`src/rtl/multi_timer.sv`:
```
// multi_timer: NUM_CH independent prescaled down-counters, one-shot or periodic,
// with sticky expiry flags and a channel-select count readback.
// Optional build macro MULTI_TIMER_IRQ_EN adds irq_mask input and registered timer_irq.

// One timer channel: IDLE/RUN control FSM plus count/prescale datapath.
module multi_timer_ch #(
    parameter int CNT_W = 32,
    parameter int PRE_W = 8
) (
    input  logic             clk,
    input  logic             rst,
    input  logic             load,
    input  logic             stop,
    input  logic             clr,
    input  logic [CNT_W-1:0] load_val,
    input  logic [PRE_W-1:0] load_pre,
    input  logic             load_per,
    output logic [CNT_W-1:0] count,
    output logic             running,
    output logic             flag
);
    typedef enum logic {IDLE = 1'b0, RUN = 1'b1} st_t;

    st_t              st, st_nxt;
    logic [CNT_W-1:0] reload;
    logic [PRE_W-1:0] pre_cnt, pre_val;
    logic             periodic;
    logic             load_nz, tick, expire;

    assign running = (st == RUN);
    assign load_nz = load && (load_val != '0);
    assign tick    = running && (pre_cnt == pre_val);
    assign expire  = tick && (count == CNT_W'(1));

    // State register.
    always_ff @(posedge clk or negedge rst) begin
        if (!rst) st <= IDLE;
        else      st <= st_nxt;
    end

    // Next state: load beats stop, stop beats a tick/expiry.
    always_comb begin
        st_nxt = st;
        if (load)                    st_nxt = load_nz ? RUN : IDLE;
        else if (stop)               st_nxt = IDLE;
        else if (expire && !periodic) st_nxt = IDLE;
    end

    // Count, reload and prescaler datapath.
    always_ff @(posedge clk or negedge rst) begin
        if (!rst) begin
            count    <= '0;
            reload   <= '0;
            pre_cnt  <= '0;
            pre_val  <= '0;
            periodic <= 1'b0;
        end else if (load) begin
            pre_cnt <= '0;
            if (load_nz) begin
                count    <= load_val;
                reload   <= load_val;
                pre_val  <= load_pre;
                periodic <= load_per;
            end else begin
                count <= '0;
            end
        end else if (!stop && running) begin
            if (tick) begin
                pre_cnt <= '0;
                if (expire)              count <= periodic ? reload : '0;
                else if (count != '0)    count <= count - CNT_W'(1);
            end else begin
                pre_cnt <= pre_cnt + PRE_W'(1);
            end
        end
    end

    // Sticky flag: a real expiry wins over a same-cycle clear.
    always_ff @(posedge clk or negedge rst) begin
        if (!rst)                          flag <= 1'b0;
        else if (expire && !load && !stop) flag <= 1'b1;
        else if (clr)                      flag <= 1'b0;
    end
endmodule

// Top: decodes set_ch onto the channel array and muxes the readback count.
module multi_timer #(
    parameter int NUM_CH = 4,
    parameter int CNT_W  = 32,
    parameter int PRE_W  = 8,
    parameter int CH_W   = (NUM_CH > 1) ? $clog2(NUM_CH) : 1
) (
    input  logic              clk,
    input  logic              rst,
    input  logic              set_timer,
    input  logic [CH_W-1:0]   set_ch,
    input  logic [CNT_W-1:0]  timer_set_val,
    input  logic [PRE_W-1:0]  set_prescale,
    input  logic              set_periodic,
    input  logic              stop_timer,
    input  logic [NUM_CH-1:0] clr_flag,
    input  logic [CH_W-1:0]   rd_ch,
`ifdef MULTI_TIMER_IRQ_EN
    input  logic [NUM_CH-1:0] irq_mask,
    output logic              timer_irq,
`endif
    output logic [NUM_CH-1:0] timer_is_high,
    output logic [NUM_CH-1:0] timer_running,
    output logic [CNT_W-1:0]  rd_cnt
);
    logic [NUM_CH-1:0][CNT_W-1:0] cnt;

    for (genvar g = 0; g < NUM_CH; g++) begin : g_ch
        // Out-of-range set_ch never matches any channel, so writes fall away.
        logic hit;
        assign hit = (set_ch == CH_W'(g));

        multi_timer_ch #(.CNT_W(CNT_W), .PRE_W(PRE_W)) u_ch (
            .clk      (clk),
            .rst      (rst),
            .load     (set_timer && hit),
            .stop     (stop_timer && hit),
            .clr      (clr_flag[g]),
            .load_val (timer_set_val),
            .load_pre (set_prescale),
            .load_per (set_periodic),
            .count    (cnt[g]),
            .running  (timer_running[g]),
            .flag     (timer_is_high[g])
        );
    end

    // Readback mux; unmatched (out-of-range) selects read 0.
    always_comb begin
        rd_cnt = '0;
        for (int i = 0; i < NUM_CH; i++)
            if (rd_ch == CH_W'(i)) rd_cnt = cnt[i];
    end

`ifdef MULTI_TIMER_IRQ_EN
    // Registered interrupt: one cycle behind the enabled flags.
    always_ff @(posedge clk or negedge rst) begin
        if (!rst) timer_irq <= 1'b0;
        else      timer_irq <= |(timer_is_high & irq_mask);
    end
`endif
endmodule

```
`config.mk`:
```
export PLATFORM = asap7
export DESIGN_NAME = multi_timer
export DESIGN_NICKNAME = d
export VERILOG_FILES = /design/src/rtl/multi_timer.sv
export SDC_FILE = /design/constraint.sdc
export NUM_CORES = 1
export LEC_CHECK = 0
export ABC_AREA = 1
export BUFFER_PORTS_ARGS = -buffer_cell BUFx4_ASAP7_75t_R
export CAP_MARGIN = 20
export CELL_PAD_IN_SITES_DETAIL_PLACEMENT = 1
export CELL_PAD_IN_SITES_GLOBAL_PLACEMENT = 1
export CORE_MARGIN = 1
export CORE_UTILIZATION = 55
export CORNER = BC
export DETAILED_ROUTE_END_ITERATION = 16
export PLACE_DENSITY = 0.95
export RECOVER_POWER = 50
export SYNTH_ARGS = -nofsm -noshare
export SYNTH_HDL_FRONTEND = slang
export SYNTH_HIERARCHICAL = 1
export SYNTH_MINIMUM_KEEP_SIZE = 0
export SYNTH_SLANG_ARGS = --single-unit
export TNS_END_PERCENT = 1
```
`constraint.sdc`:
```
# times in ps, capacitances in fF
create_clock -name clk -period 740 [get_ports clk]
set_clock_uncertainty 20 [all_clocks]
set_input_delay 148 -clock clk [delete_from_list [all_inputs] [get_ports clk]]
set_output_delay 148 -clock clk [all_outputs]
set_load 0.5 [all_outputs]
```
* Word-level counts from Yosys, hierarchy flattened *
Index checks and enable logic that the tools add are counted.

storage, ports and cells
  bits in registers = 332
  input port bits = 53
  output and inout bits = 40
  word-level logic and storage cells = 201

operators by class
  eq/ne operators = 14
  multiplexer cells = 68
  reduce and logical (&&, ||, !) cells = 83
  $add $sub $neg = 8

operator list
  operator                 count
  $mux W32                 32
  $reduce_bool A32 Y1      5
  $eq A32 B1 Y1 const B    4
  $sub A32 B1 Y32 const B  4
  $mux W8                  12
  $logic_and A1 B1 Y1      36
  $add A8 B1 Y8 const B    4
  $eq A8 B8 Y1             4
  $mux W1                  24
  $reduce_bool A2 Y1       12
  $reduce_bool A3 Y1       8
  $logic_not A1 Y1         12
  $reduce_and A3 Y1        4
  $eq A2 B2 Y1 const B     4
  $reduce_and A2 Y1        4
  $eq A2 B1 Y1 const B     2
  $logic_not A2 Y1         2

* Longest topological paths before layout *
Gate-level depths: netlist of the first run.

  word-level depth = 7
  gate-level depth with buffers = 11

* By module *
The synthesis of the first run kept the hierarchy.

modules (own cells, without submodules)
  module                             area an instance (um2)  instances  sequential area each (um2)  cells each
  multi_timer_ch (g_ch[0].u_ch ...)  91.927                  3          31.464                      714
  multi_timer_ch (g_ch[3].u_ch)      89.084                  1          31.464                      710
  multi_timer                        31.857                  1          0.000                       354

* Least setup slack after synthesis of the first run *
No wires, ideal clock.

  path type = input port to output port
  from = in rd_ch[0]
  to = out rd_cnt[23]
  stages on the path = 5
  arrival time = 217.9 ps
  slack = 354.1 ps
  path buffers = 2
  data required time = 572.0 ps
  cells stage by stage = BUFx6f -> BUFx4f -> NOR3x1 -> NOR2x1 -> NAND2x2

on the way
  word-level cells in the longest chain between the ends = 5
  elaborated cells between the ends (all ways) = 8
  classes of those cells = eq/ne (3); mux (4); reduce/logical (1)

ends and longest elaborated chain
  what                    line  source
  start: declaration      102   input logic [CH_W-1:0] rd_ch,
  $logic_not A2 Y1        137   if (rd_ch == CH_W'(i)) rd_cnt = cnt[i];
  $mux W32 (3 in series)  137
  $mux W32 (*)            137
  end: declaration        109   output logic [CNT_W-1:0] rd_cnt

Every way passes the cells marked *; elsewhere a longest branch is shown, timed or not.

* Final worst setup path of the first run *
  from = in rd_ch[1]
  to = out rd_cnt[30]

Same word-level chain as after synthesis.

==> summary.txt, run 1 <==
Status - complete, but fails checks
Failing checks - max-capacitance violations, max-slew violations
Largest net degree at the start of global routing - 119
Core ar. - 716 µm²
Die ar. - 833 µm²
Netlist Area Pre-Place - 397 µm²
GRT busiest layer - M2
Synthesis-stage register bit count - 332
Drt total wl - 9.99 mm
Final Hold Viols - 0
M3 Use GR - 29.7%
Syn-to-layout area delta - 6.56%
P_leak - 0.211 µW
R2r setup slk - 329 ps
Clock latency on the worst-skew pair - 74 ps
Crit-path slowest cell - NAND2x2
Global Route M4 Usage - 3.84%
Syn Area/Cell - 0.124 µm²
Vias in the first global route - 25800
Setup TNS - 0 ps
DRC Markers - 0
Sequential fraction of the synthesis area - 31.7%
Hold buffer count at cts - 0
M2 WL - 3.48 mm
Clock Sink Count - 332
Number of diodes - 0
Arrival @ worst endpoint - 391 ps
Routed via count - 27900
Worst vdd ir - 4650 µV
Total track usage - 14.3%
Drt pass-1 iters - 4
Num CTS Buffers - 20
P per Cell Area - 7930 nW/µm²
CTS H-tree depth - 1
Num ports - 93
Distinct cells, synth - 36
Crit end category - primary output
Clk root buf - BUFx8
Req. time, crit path - 572 ps
Worst setup path endpoint - rd_cnt[30]
Share of layout cells above drive strength 1 - 15.4%
Worst hold slack - 18.7 ps
DR WL M3 - 4.98 mm
Vert. Die Dim - 28.9 µm
Via density - 7.35
Hold Path Class - reg2reg
TritonCTS clock tree - done
Reg2reg path depth - 8
Layout net count - 3583
Maximum achievable frequency - 1.79 GHz
Post-DRT Antenna Nets - 0
Crit path from - rd_ch[1]
Max Slew Vio Count - 119
CP Max Fanout - 66
Launch point of the worst hold path - g_ch[3].u_ch/flag
Startpoint types - input pin
Tcrit/Tclk final - 75.6%
Initial DRC count - 505
Layout Utilization - 59.0%
Critical path type - in2out
Clock transition at path regs - 13 ps
Starting Density - 55.4%
Mapped Cells - 3206
Fill count - 5404
Slew HR - -50.6%
M2 layer usage reported by global route - 34.0%
RSZ-0062 raised after global routing - no
Final min period - 559 ps
Die width - 28.9 µm
Num rows - 99
RePlAce Congestion - 0.612
Worst path cell trace - BUFx4 -> NAND2x2 -> NOR2x1 -> NOR2x2 -> NAND2x2 -> BUFx4
Reg2Reg Capture Point - g_ch[2].u_ch/count[9]
CP peak stage delay - 102 ps
DR WL M4 - 1.30 mm
Post-DP HPWL - 7.45 mm
Grt ovf - 0
Port Buffers - 92
Cts repair resizes - 0
Post-CTS Setup Inserts - 0
Critical R2R Launch - g_ch[2].u_ch/count[8]
Bufs on Longest Clock Path - 3
First-pass GRT wire length - 14.9 mm
Max Cap Viol - 1
Worst-margin pin slew - 482 ps
Pwr Total - 3350 µW
Post-DR wirelength/cell - 2.64 µm
Setup Viol. Count Final - 0
Worst hold path depth - 1
Syn. warnings - 36
## sequential cells by signal, summed over array words and instances (netlist names)
signal / cells
g_ch.u_ch/count: 128
g_ch.u_ch/reload: 128
g_ch.u_ch/pre_cnt: 32
g_ch.u_ch/pre_val: 32
g_ch.u_ch/flag: 4
g_ch.u_ch/periodic: 4
g_ch.u_ch/running: 4
## metrics by stage
stage | std cells | instance area (µm²) | setup slack, ps
2_1_floorplan | 3534 | 411 | 354
3_3_place_gp | 3756 | 415 | 187
3_5_place_dp | 3756 | 415 | 180
4_1_cts | 3790 | 423 | 180
5_1_grt | 3790 | 423 | 167
6_report | 3790 | 423 | 181
## power breakdown
group          switching [µW]  internal [µW]  leakage, µW
clock network             260            291      0.00787
logic                     862            731        0.164
registers                 314            895       0.0387
total                    1440           1920        0.211
## worst max-delay path: cells and delay by family
family	cells	cell delay, ps
simple gates	4	155
buf+inv	2	67
## routing by layer
metal	vias to the layer above	share of wire [%]
M2	15600	35
M5	6	2.1
M6	2	0.14
M3	1966	50
M4	162	13
M7	-	0.060
M1	10100	-
## cell usage after synthesis
master | instances | area, µm²
AND2x2 | 153 | 13.4
AND3x1 | 52 | 4.55
AND3x4 | 8 | 1.63
AND4x2 | 1 | 0.117
AO21x1 | 183 | 16.0
AO32x1 | 3 | 0.350
AOI21x1 | 149 | 17.4
AOI22x1 | 3 | 0.437
BUFx12f | 9 | 2.36
BUFx16f | 1 | 0.321
BUFx2 | 80 | 5.83
BUFx3 | 5 | 0.437
BUFx4f | 12 | 1.40
BUFx6f | 31 | 4.52
DFFASRHQNx1 | 332 | 126
INVx1 | 550 | 24.1
INVx2 | 3 | 0.175
INVx3 | 2 | 0.146
NAND2x1 | 390 | 34.1
NAND2x2 | 30 | 4.37
NAND3x1 | 51 | 8.18
NAND3x2 | 7 | 2.04
NOR2x1 | 598 | 52.3
NOR2x2 | 19 | 2.77
NOR3x1 | 138 | 22.1
OA21x2 | 2 | 0.204
OAI21x1 | 163 | 19.0
OAI22x1 | 12 | 1.75
OR2x2 | 17 | 1.49
OR3x1 | 5 | 0.437
OR4x1 | 37 | 3.78
OR5x1 | 1 | 0.117
TIEHIx1 | 4 | 0.175
XNOR2x1 | 1 | 0.175
XNOR2x2 | 20 | 3.21
XOR2x2 | 134 | 21.5
## logic make-up (layout without fill, tap and decap cells)
group	Yosys count	in the layout	share of synthesized area, %
simple gates	1507	1507	38.2
buf+inv	693	701	9.89
compound gates	515	515	13.9
flops	332	332	31.7
xor+xnor	155	155	6.27
other cells	4	332	0.0441
## area by class of cell
type                            count  area (µm²)  share of cell area, %
Clock inverter                      7       0.802                  0.190
Multi-Input combinational cell   2177         231                   54.7
Tie cell                          332        14.5                   3.44
Inverter                          555        24.4                   5.78
Sequential cell                   332         126                   29.8
Timing Repair Buffer              112        11.0                   2.60
Clock buffer                       27        7.48                   1.77
Tap cell                          248        7.23                   1.71
## worst min path at each step
stage / slack [ps] / to
after floorplan: 17 / g_ch[3].u_ch/flag
after global placement: 18 / g_ch[3].u_ch/flag
after detailed placement: 19 / g_ch[3].u_ch/flag
after CTS: 19 / g_ch[3].u_ch/flag
after global routing: 20 / g_ch[3].u_ch/flag
final: 19 / g_ch[3].u_ch/flag
## placed cells by master (no fill, tap or decap), types with 11 or more instances in the layout
cell           n
NAND2x2       30
OAI21x1      163
NAND2x1      390
BUFx4         91
BUFx2         11
NOR2x2        19
BUFx16f       18
AND2x2       153
INVx1        547
OAI22x1       12
OR4x1         37
AND3x1        52
AOI21x1      149
BUFx3         11
NOR3x1       138
TIEHIx1      332
AO21x1       183
NAND3x1       51
XOR2x2       134
XNOR2x2       20
DFFASRHQNx1  332
OR2x2         17
NOR2x1       598
Note: power is estimated with default switching activity, not from simulation.
==> run 2: changes to the inputs <==
--- a/config.mk
+++ b/config.mk
@@ -11,10 +11,10 @@
 export CELL_PAD_IN_SITES_DETAIL_PLACEMENT = 1
 export CELL_PAD_IN_SITES_GLOBAL_PLACEMENT = 1
 export CORE_MARGIN = 1
-export CORE_UTILIZATION = 55
+export CORE_UTILIZATION = 46
 export CORNER = BC
 export DETAILED_ROUTE_END_ITERATION = 16
-export PLACE_DENSITY = 0.95
+export PLACE_DENSITY = 0.87
 export RECOVER_POWER = 50
 export SYNTH_ARGS = -nofsm -noshare
 export SYNTH_HDL_FRONTEND = slang
==> constraint.sdc (replaced) <==
# times in ps, capacitances in fF
create_clock -name clk -period 480 [get_ports clk]
set_clock_uncertainty 20 [all_clocks]
set_input_delay 96 -clock clk [delete_from_list [all_inputs] [get_ports clk]]
set_output_delay 96 -clock clk [all_outputs]
set_load 0.5 [all_outputs]
==> summary.txt, run 2 (synthesized netlist as in run 1, its figures left out) <==
Reg2Reg Capture Point - g_ch[2].u_ch/count[10] (was g_ch[2].u_ch/count[9])
Drt total wl - 9.88 mm (was 9.99 mm)
Worst hold slack - 15.8 ps (was 18.7 ps)
DRC Markers - 0 (unchanged)
Final Hold Viols - 0 (unchanged)
Hold Path Sink - g_ch[3].u_ch/flag (unchanged)
M3 Use GR - 24.8% (was 29.7%)
RSZ-0062 raised after global routing - no (unchanged)
Global Route M4 Usage - 2.26% (was 3.84%)
Req. time, crit path - 364 ps (was 572 ps)
Worst vdd ir - 4410 µV (was 4650 µV)
Hold Path Class - in2reg (was reg2reg)
Reg2reg path depth - 9 (was 8)
Vias in the first global route - 25500 (was 25800)
Worst-margin pin slew - 435 ps (was 482 ps)
GRT busiest layer - M2 (unchanged)
Arrival @ worst endpoint - 305 ps (was 391 ps)
Setup TNS - 0 ps (unchanged)
Starting Density - 46.4% (was 55.4%)
Vert. Die Dim - 31.4 µm (was 28.9 µm)
Max Slew Vio Count - 103 (was 119)
Layout net count - 3600 (was 3583)
CP Max Fanout - 47 (was 66)
Port Buffers - 92 (unchanged)
Critical R2R Launch - g_ch[2].u_ch/count[8] (unchanged)
Tcrit/Tclk final - 87.6%
Clock Sink Count - 332 (unchanged)
M2 layer usage reported by global route - 28.7% (was 34.0%)
Clock transition at path regs - 14 ps (was 13 ps)
First-pass GRT wire length - 14.8 mm (was 14.9 mm)
Initial DRC count - 521 (was 505)
Setup Viol. Count Final - 0 (unchanged)
Post-DRT Antenna Nets - 0 (unchanged)
Max Cap Viol - 1 (unchanged)
Syn-to-layout area delta - 7.42% (was 6.56%)
Failing checks - max-capacitance violations, max-slew violations (unchanged)
TritonCTS clock tree - done (unchanged)
CTS H-tree depth - 1 (unchanged)
Core ar. - 855 µm² (was 716 µm²)
P_leak - 0.215 µW (was 0.211 µW)
Drt pass-1 iters - 4 (unchanged)
RePlAce Congestion - 0.613 (was 0.612)
Crit end category - primary output (unchanged)
P per Cell Area - 12200 nW/µm² (was 7930 nW/µm²)
Post-DR wirelength/cell - 2.58 µm (was 2.64 µm)
Pre-CTS WS - 80.0 ps (was 180 ps)
Number of diodes - 0 (unchanged)
Commonest non-fill, non-tap cells in the layout - NOR2x1 (598), INVx1 (547), NAND2x1 (390), DFFASRHQNx1 (332), TIEHIx1 (332) (unchanged)
Total track usage - 11.8% (was 14.3%)
Cts repair resizes - 0 (unchanged)
Num ports - 93 (unchanged)
Final critical-path setup slack - 59.3 ps (was 181 ps)
Via density - 7.23 (was 7.35)
Post-CTS Setup Inserts - 0 (unchanged)
Num CTS Buffers - 20 (unchanged)
Startpoint types - input pin (unchanged)
Routed via count - 27700 (was 27900)
Worst hold path depth - 2 (was 1)
Bufs on Longest Clock Path - 3 (unchanged)
Maximum achievable frequency - 2.38 GHz
Clk root buf - BUFx8 (unchanged)
Die ar. - 984 µm² (was 833 µm²)
Grt ovf - 0 (unchanged)
Largest net degree at the start of global routing - 103 (was 119)
Slew HR - -36.0% (was -50.6%)
Launch point of the worst hold path - clr_flag[3] (was g_ch[3].u_ch/flag)
Num rows - 108 (was 99)
Die width - 31.4 µm (was 28.9 µm)
Fill count - 6101 (was 5404)
Status - complete, but fails checks (unchanged)
R2r setup slk - 109 ps (was 329 ps)
Post-DP HPWL - 7.46 mm (was 7.45 mm)
Clock latency on the worst-skew pair - 75 ps (was 74 ps)
Leading cell type in the layout, fill and taps excluded - NOR2x1 (unchanged)
Share of layout cells above drive strength 1 - 15.8% (was 15.4%)
Pwr Total - 5200 µW (was 3350 µW)
Final min period - 421 ps
Critical path type - in2out (unchanged)
Hold buffer count at cts - 0 (unchanged)
Largest registers - g_ch.u_ch/count x128, g_ch.u_ch/reload x128 (unchanged)
==> run 2: cell count changes in the layout (fill, tap and decap cells not counted) <==
| cell | delta |
|---|---|
| BUFx6f | +10 |
| BUFx3 | +8 |
| BUFx12 | +4 |
| INVx3 | -4 |
| BUFx4 | -1 |
| BUFx8 | +1 |
| CKINVDCx5p33 | -1 |
| INVx4 | +1 |
| INVx5 | +1 |
==> run 2: routing by layer <==
metal	vias up	routed length (µm)
M7	-	0
M2	15800	3680
M5	0	198
M6	0	0
M3	1625	4950
M1	10200	-
M4	102	1060
==> run 2: area by class of cell <==
| class | instances | area (µm²) | share of cell area [%] |
|---|---|---|---|
| Clock buffer | 32 | 8.59 | 2.02 |
| Clock inverter | 4 | 0.379 | 0.0890 |
| Inverter | 555 | 24.4 | 5.73 |
| Multi-Input combinational cell | 2177 | 231 | 54.3 |
| Sequential cell | 332 | 126 | 29.5 |
| Tap cell | 271 | 7.90 | 1.85 |
| Tie cell | 332 | 14.5 | 3.41 |
| Timing Repair Buffer | 129 | 13.0 | 3.06 |
==> run 2: worst max-delay path by stage <==
stage	start	end	cells after the start
floorplan	set_ch[0]	g_ch[0].u_ch/count[10]	9
detailed placement	rd_ch[0]	rd_cnt[6]	8
global placement	rd_ch[1]	rd_cnt[28]	7
finish	rd_ch[1]	rd_cnt[26]	6
CTS	rd_ch[1]	rd_cnt[16]	7
global route	rd_ch[1]	rd_cnt[26]	7
==> run 2: worst max-delay path: stages <==
cell and delay, ps:
BUFx4 30, BUFx6f 27, AND3x4 50, NOR2x2 10
NAND2x2 6, BUFx4 18
==> run 2: metrics by stage <==
step	util [%]	cells	instance area [µm²]
after global routing	49.8	3832	426
final	49.8	3832	426
after detailed placement	48.8	3796	418
after global placement	48.8	3796	418
after CTS	49.9	3832	427
after floorplan	-	3534	411
==> run 2: power breakdown <==
| part | internal (µW) | switching (µW) | total, µW |
|---|---|---|---|
| clock | 510 | 405 | 914 |
| sequential | 1380 | 474 | 1850 |
| combinational | 1120 | 1310 | 2430 |
| total | 3010 | 2190 | 5200 |
==> run 3: changes to the inputs <==
--- a/config.mk
+++ b/config.mk
@@ -11,10 +11,10 @@
 export CELL_PAD_IN_SITES_DETAIL_PLACEMENT = 1
 export CELL_PAD_IN_SITES_GLOBAL_PLACEMENT = 1
 export CORE_MARGIN = 1
-export CORE_UTILIZATION = 46
+export CORE_UTILIZATION = 55
 export CORNER = BC
 export DETAILED_ROUTE_END_ITERATION = 16
-export PLACE_DENSITY = 0.87
+export PLACE_DENSITY = 0.95
 export RECOVER_POWER = 50
 export SYNTH_ARGS = -nofsm -noshare
 export SYNTH_HDL_FRONTEND = slang
==> constraint.sdc (replaced) <==
# times in ps, capacitances in fF
create_clock -name clk -period 539 [get_ports clk]
set_clock_uncertainty 20 [all_clocks]
set_input_delay 107.8 -clock clk [delete_from_list [all_inputs] [get_ports clk]]
set_output_delay 107.8 -clock clk [all_outputs]
set_load 0.5 [all_outputs]
==> summary.txt, run 3 (synthesized netlist as in run 1, its figures left out) <==
Leading cell type in the layout, fill and taps excluded - NOR2x1 (unchanged)
Setup Viol. Count Final - 0 (unchanged)
Vias in the first global route - 26300 (was 25500)
Critical path type - in2out (unchanged)
Final critical-path setup slack - 92.5 ps (was 59.3 ps)
Crit end category - primary output (unchanged)
Initial DRC count - 620 (was 521)
Post-DR wirelength/cell - 2.69 µm (was 2.58 µm)
P_leak - 0.213 µW (was 0.215 µW)
Num ports - 93 (unchanged)
Hold buffer count at cts - 0 (unchanged)
Via density - 7.46 (was 7.23)
Num CTS Buffers - 20 (unchanged)
RePlAce Congestion - 0.605 (was 0.613)
Syn-to-layout area delta - 6.93% (was 7.42%)
Post-DP HPWL - 7.64 mm (was 7.46 mm)
Starting Density - 55.4% (was 46.4%)
Die width - 28.9 µm (was 31.4 µm)
Post-CTS Setup Inserts - 0 (unchanged)
Max Cap Viol - 1 (unchanged)
Arrival @ worst endpoint - 319 ps (was 305 ps)
TritonCTS clock tree - done (unchanged)
Status - complete, but fails checks (unchanged)
Total track usage - 14.6% (was 11.8%)
Pwr Total - 4630 µW (was 5200 µW)
Port Buffers - 92 (unchanged)
Grt ovf - 0 (unchanged)
Routed via count - 28400 (was 27700)
Fin cells - 3804 (was 3832)
Bufs on Longest Clock Path - 3 (unchanged)
CTS H-tree depth - 1 (unchanged)
CP Max Fanout - 33 (was 47)
Worst vdd ir - 4430 µV (was 4410 µV)
Largest net degree at the start of global routing - 118 (was 103)
Hold Path Class - reg2reg (was in2reg)
Req. time, crit path - 411 ps (was 364 ps)
Final Hold Viols - 0 (unchanged)
Launch point of the worst hold path - g_ch[3].u_ch/flag (was clr_flag[3])
Tcrit/Tclk final - 82.8%
Placed cells - 3768 (was 3796)
DRC Markers - 0 (unchanged)
Vert. Die Dim - 28.9 µm (was 31.4 µm)
Largest registers - g_ch.u_ch/count x128, g_ch.u_ch/reload x128 (unchanged)
Crit path from - rd_ch[0] (was rd_ch[1])
Maximum achievable frequency - 2.24 GHz
Pre-CTS WS - 97.4 ps (was 80.0 ps)
Post-DRT Antenna Nets - 0 (unchanged)
Failing checks - max-capacitance violations, max-slew violations (unchanged)
Clock Sink Count - 332 (unchanged)
Clock transition at path regs - 14 ps (about the same)
Startpoint types - input pin (unchanged)
Num rows - 99 (was 108)
Max Slew Vio Count - 118 (was 103)
Commonest non-fill, non-tap cells in the layout - NOR2x1 (598), INVx1 (547), NAND2x1 (390), DFFASRHQNx1 (332), TIEHIx1 (332) (unchanged)
Core ar. - 716 µm² (was 855 µm²)
Cts repair resizes - 0 (unchanged)
Worst-margin pin slew - 423 ps (was 435 ps)
Die ar. - 833 µm² (was 984 µm²)
Critical R2R Launch - g_ch[2].u_ch/count[10] (was g_ch[2].u_ch/count[8])
P per Cell Area - 10900 nW/µm² (was 12200 nW/µm²)
Number of diodes - 0 (unchanged)
Drt pass-1 iters - 4 (unchanged)
Setup TNS - 0 ps (unchanged)
Drt total wl - 10.2 mm (was 9.88 mm)
Slew HR - -32.2% (was -36.0%)
Clk root buf - BUFx8 (unchanged)
RSZ-0062 raised after global routing - no (unchanged)
Clock latency on the worst-skew pair - 73 ps (was 75 ps)
First-pass GRT wire length - 15.3 mm (was 14.8 mm)
Layout net count - 3595 (was 3600)
Share of layout cells above drive strength 1 - 15.7% (was 15.8%)
Final min period - 447 ps
[run 3: changes by cell type in the layout (fill, tap and decap cells not counted)]
cell	change
BUFx12	-6
INVx3	+1
BUFx6f	-4
INVx5	+1
BUFx8	+3
BUFx2	-1
BUFx3	+1
[run 3: layer usage]
metal | vias up | wire (µm) | global-route usage, %
M7 | - | 0 | 0
M6 | 0 | 1 | 0
M5 | 2 | 204 | 1.86
M4 | 135 | 1280 | 2.88
M3 | 2092 | 5130 | 30.8
M2 | 16000 | 3620 | 35.8
M1 | 10100 | - | -
[run 3: final cells by class]
type | instances | area [µm²]
Clock inverter | 6 | 0.554
Clock buffer | 30 | 7.79
Tap cell | 248 | 7.23
Tie cell | 332 | 14.5
Sequential cell | 332 | 126
Multi-Input combinational cell | 2177 | 231
Fill cell | 5414 | 292
Timing Repair Buffer | 124 | 12.4
Inverter | 555 | 24.4
[run 3: final timing paths]
| check | endpoint | slack, ps | depth (start not counted) |
|---|---|---|---|
| min reg2reg | g_ch[3].u_ch/flag | 19 | 1 |
| max in group asynchronous | g_ch[1].u_ch/reload[29] | 155 | 2 |
| max | rd_cnt[25] | 92 | 7 |
| min in group asynchronous | g_ch[0].u_ch/count[6] | 104 | 1 |
| max reg2reg | g_ch[2].u_ch/count[12] | 188 | 9 |
| min | g_ch[3].u_ch/flag | 19 | 1 |
[run 3: per-stage QoR]
stage	hold slack (ps)	area, µm²	util [%]
global route	20.1	424	59.3
finish	19.0	424	59.3
global placement	18.3	416	58.2
floorplan	16.9	411	-
CTS	19.0	425	59.3
detailed placement	18.8	416	58.2
[run 3: power by group]
group	switching, µW	internal, µW	total [µW]
clock	365	409	774
sequential	437	1230	1660
combinational	1190	997	2190
total	2000	2630	4630
[run 3: critical path, stage by stage]
cell and delay (ps):
BUFx4 31, INVx1 23, NAND2x2 69, NOR2x1 31
NOR2x2 14, NAND2x2 6, BUFx4 18
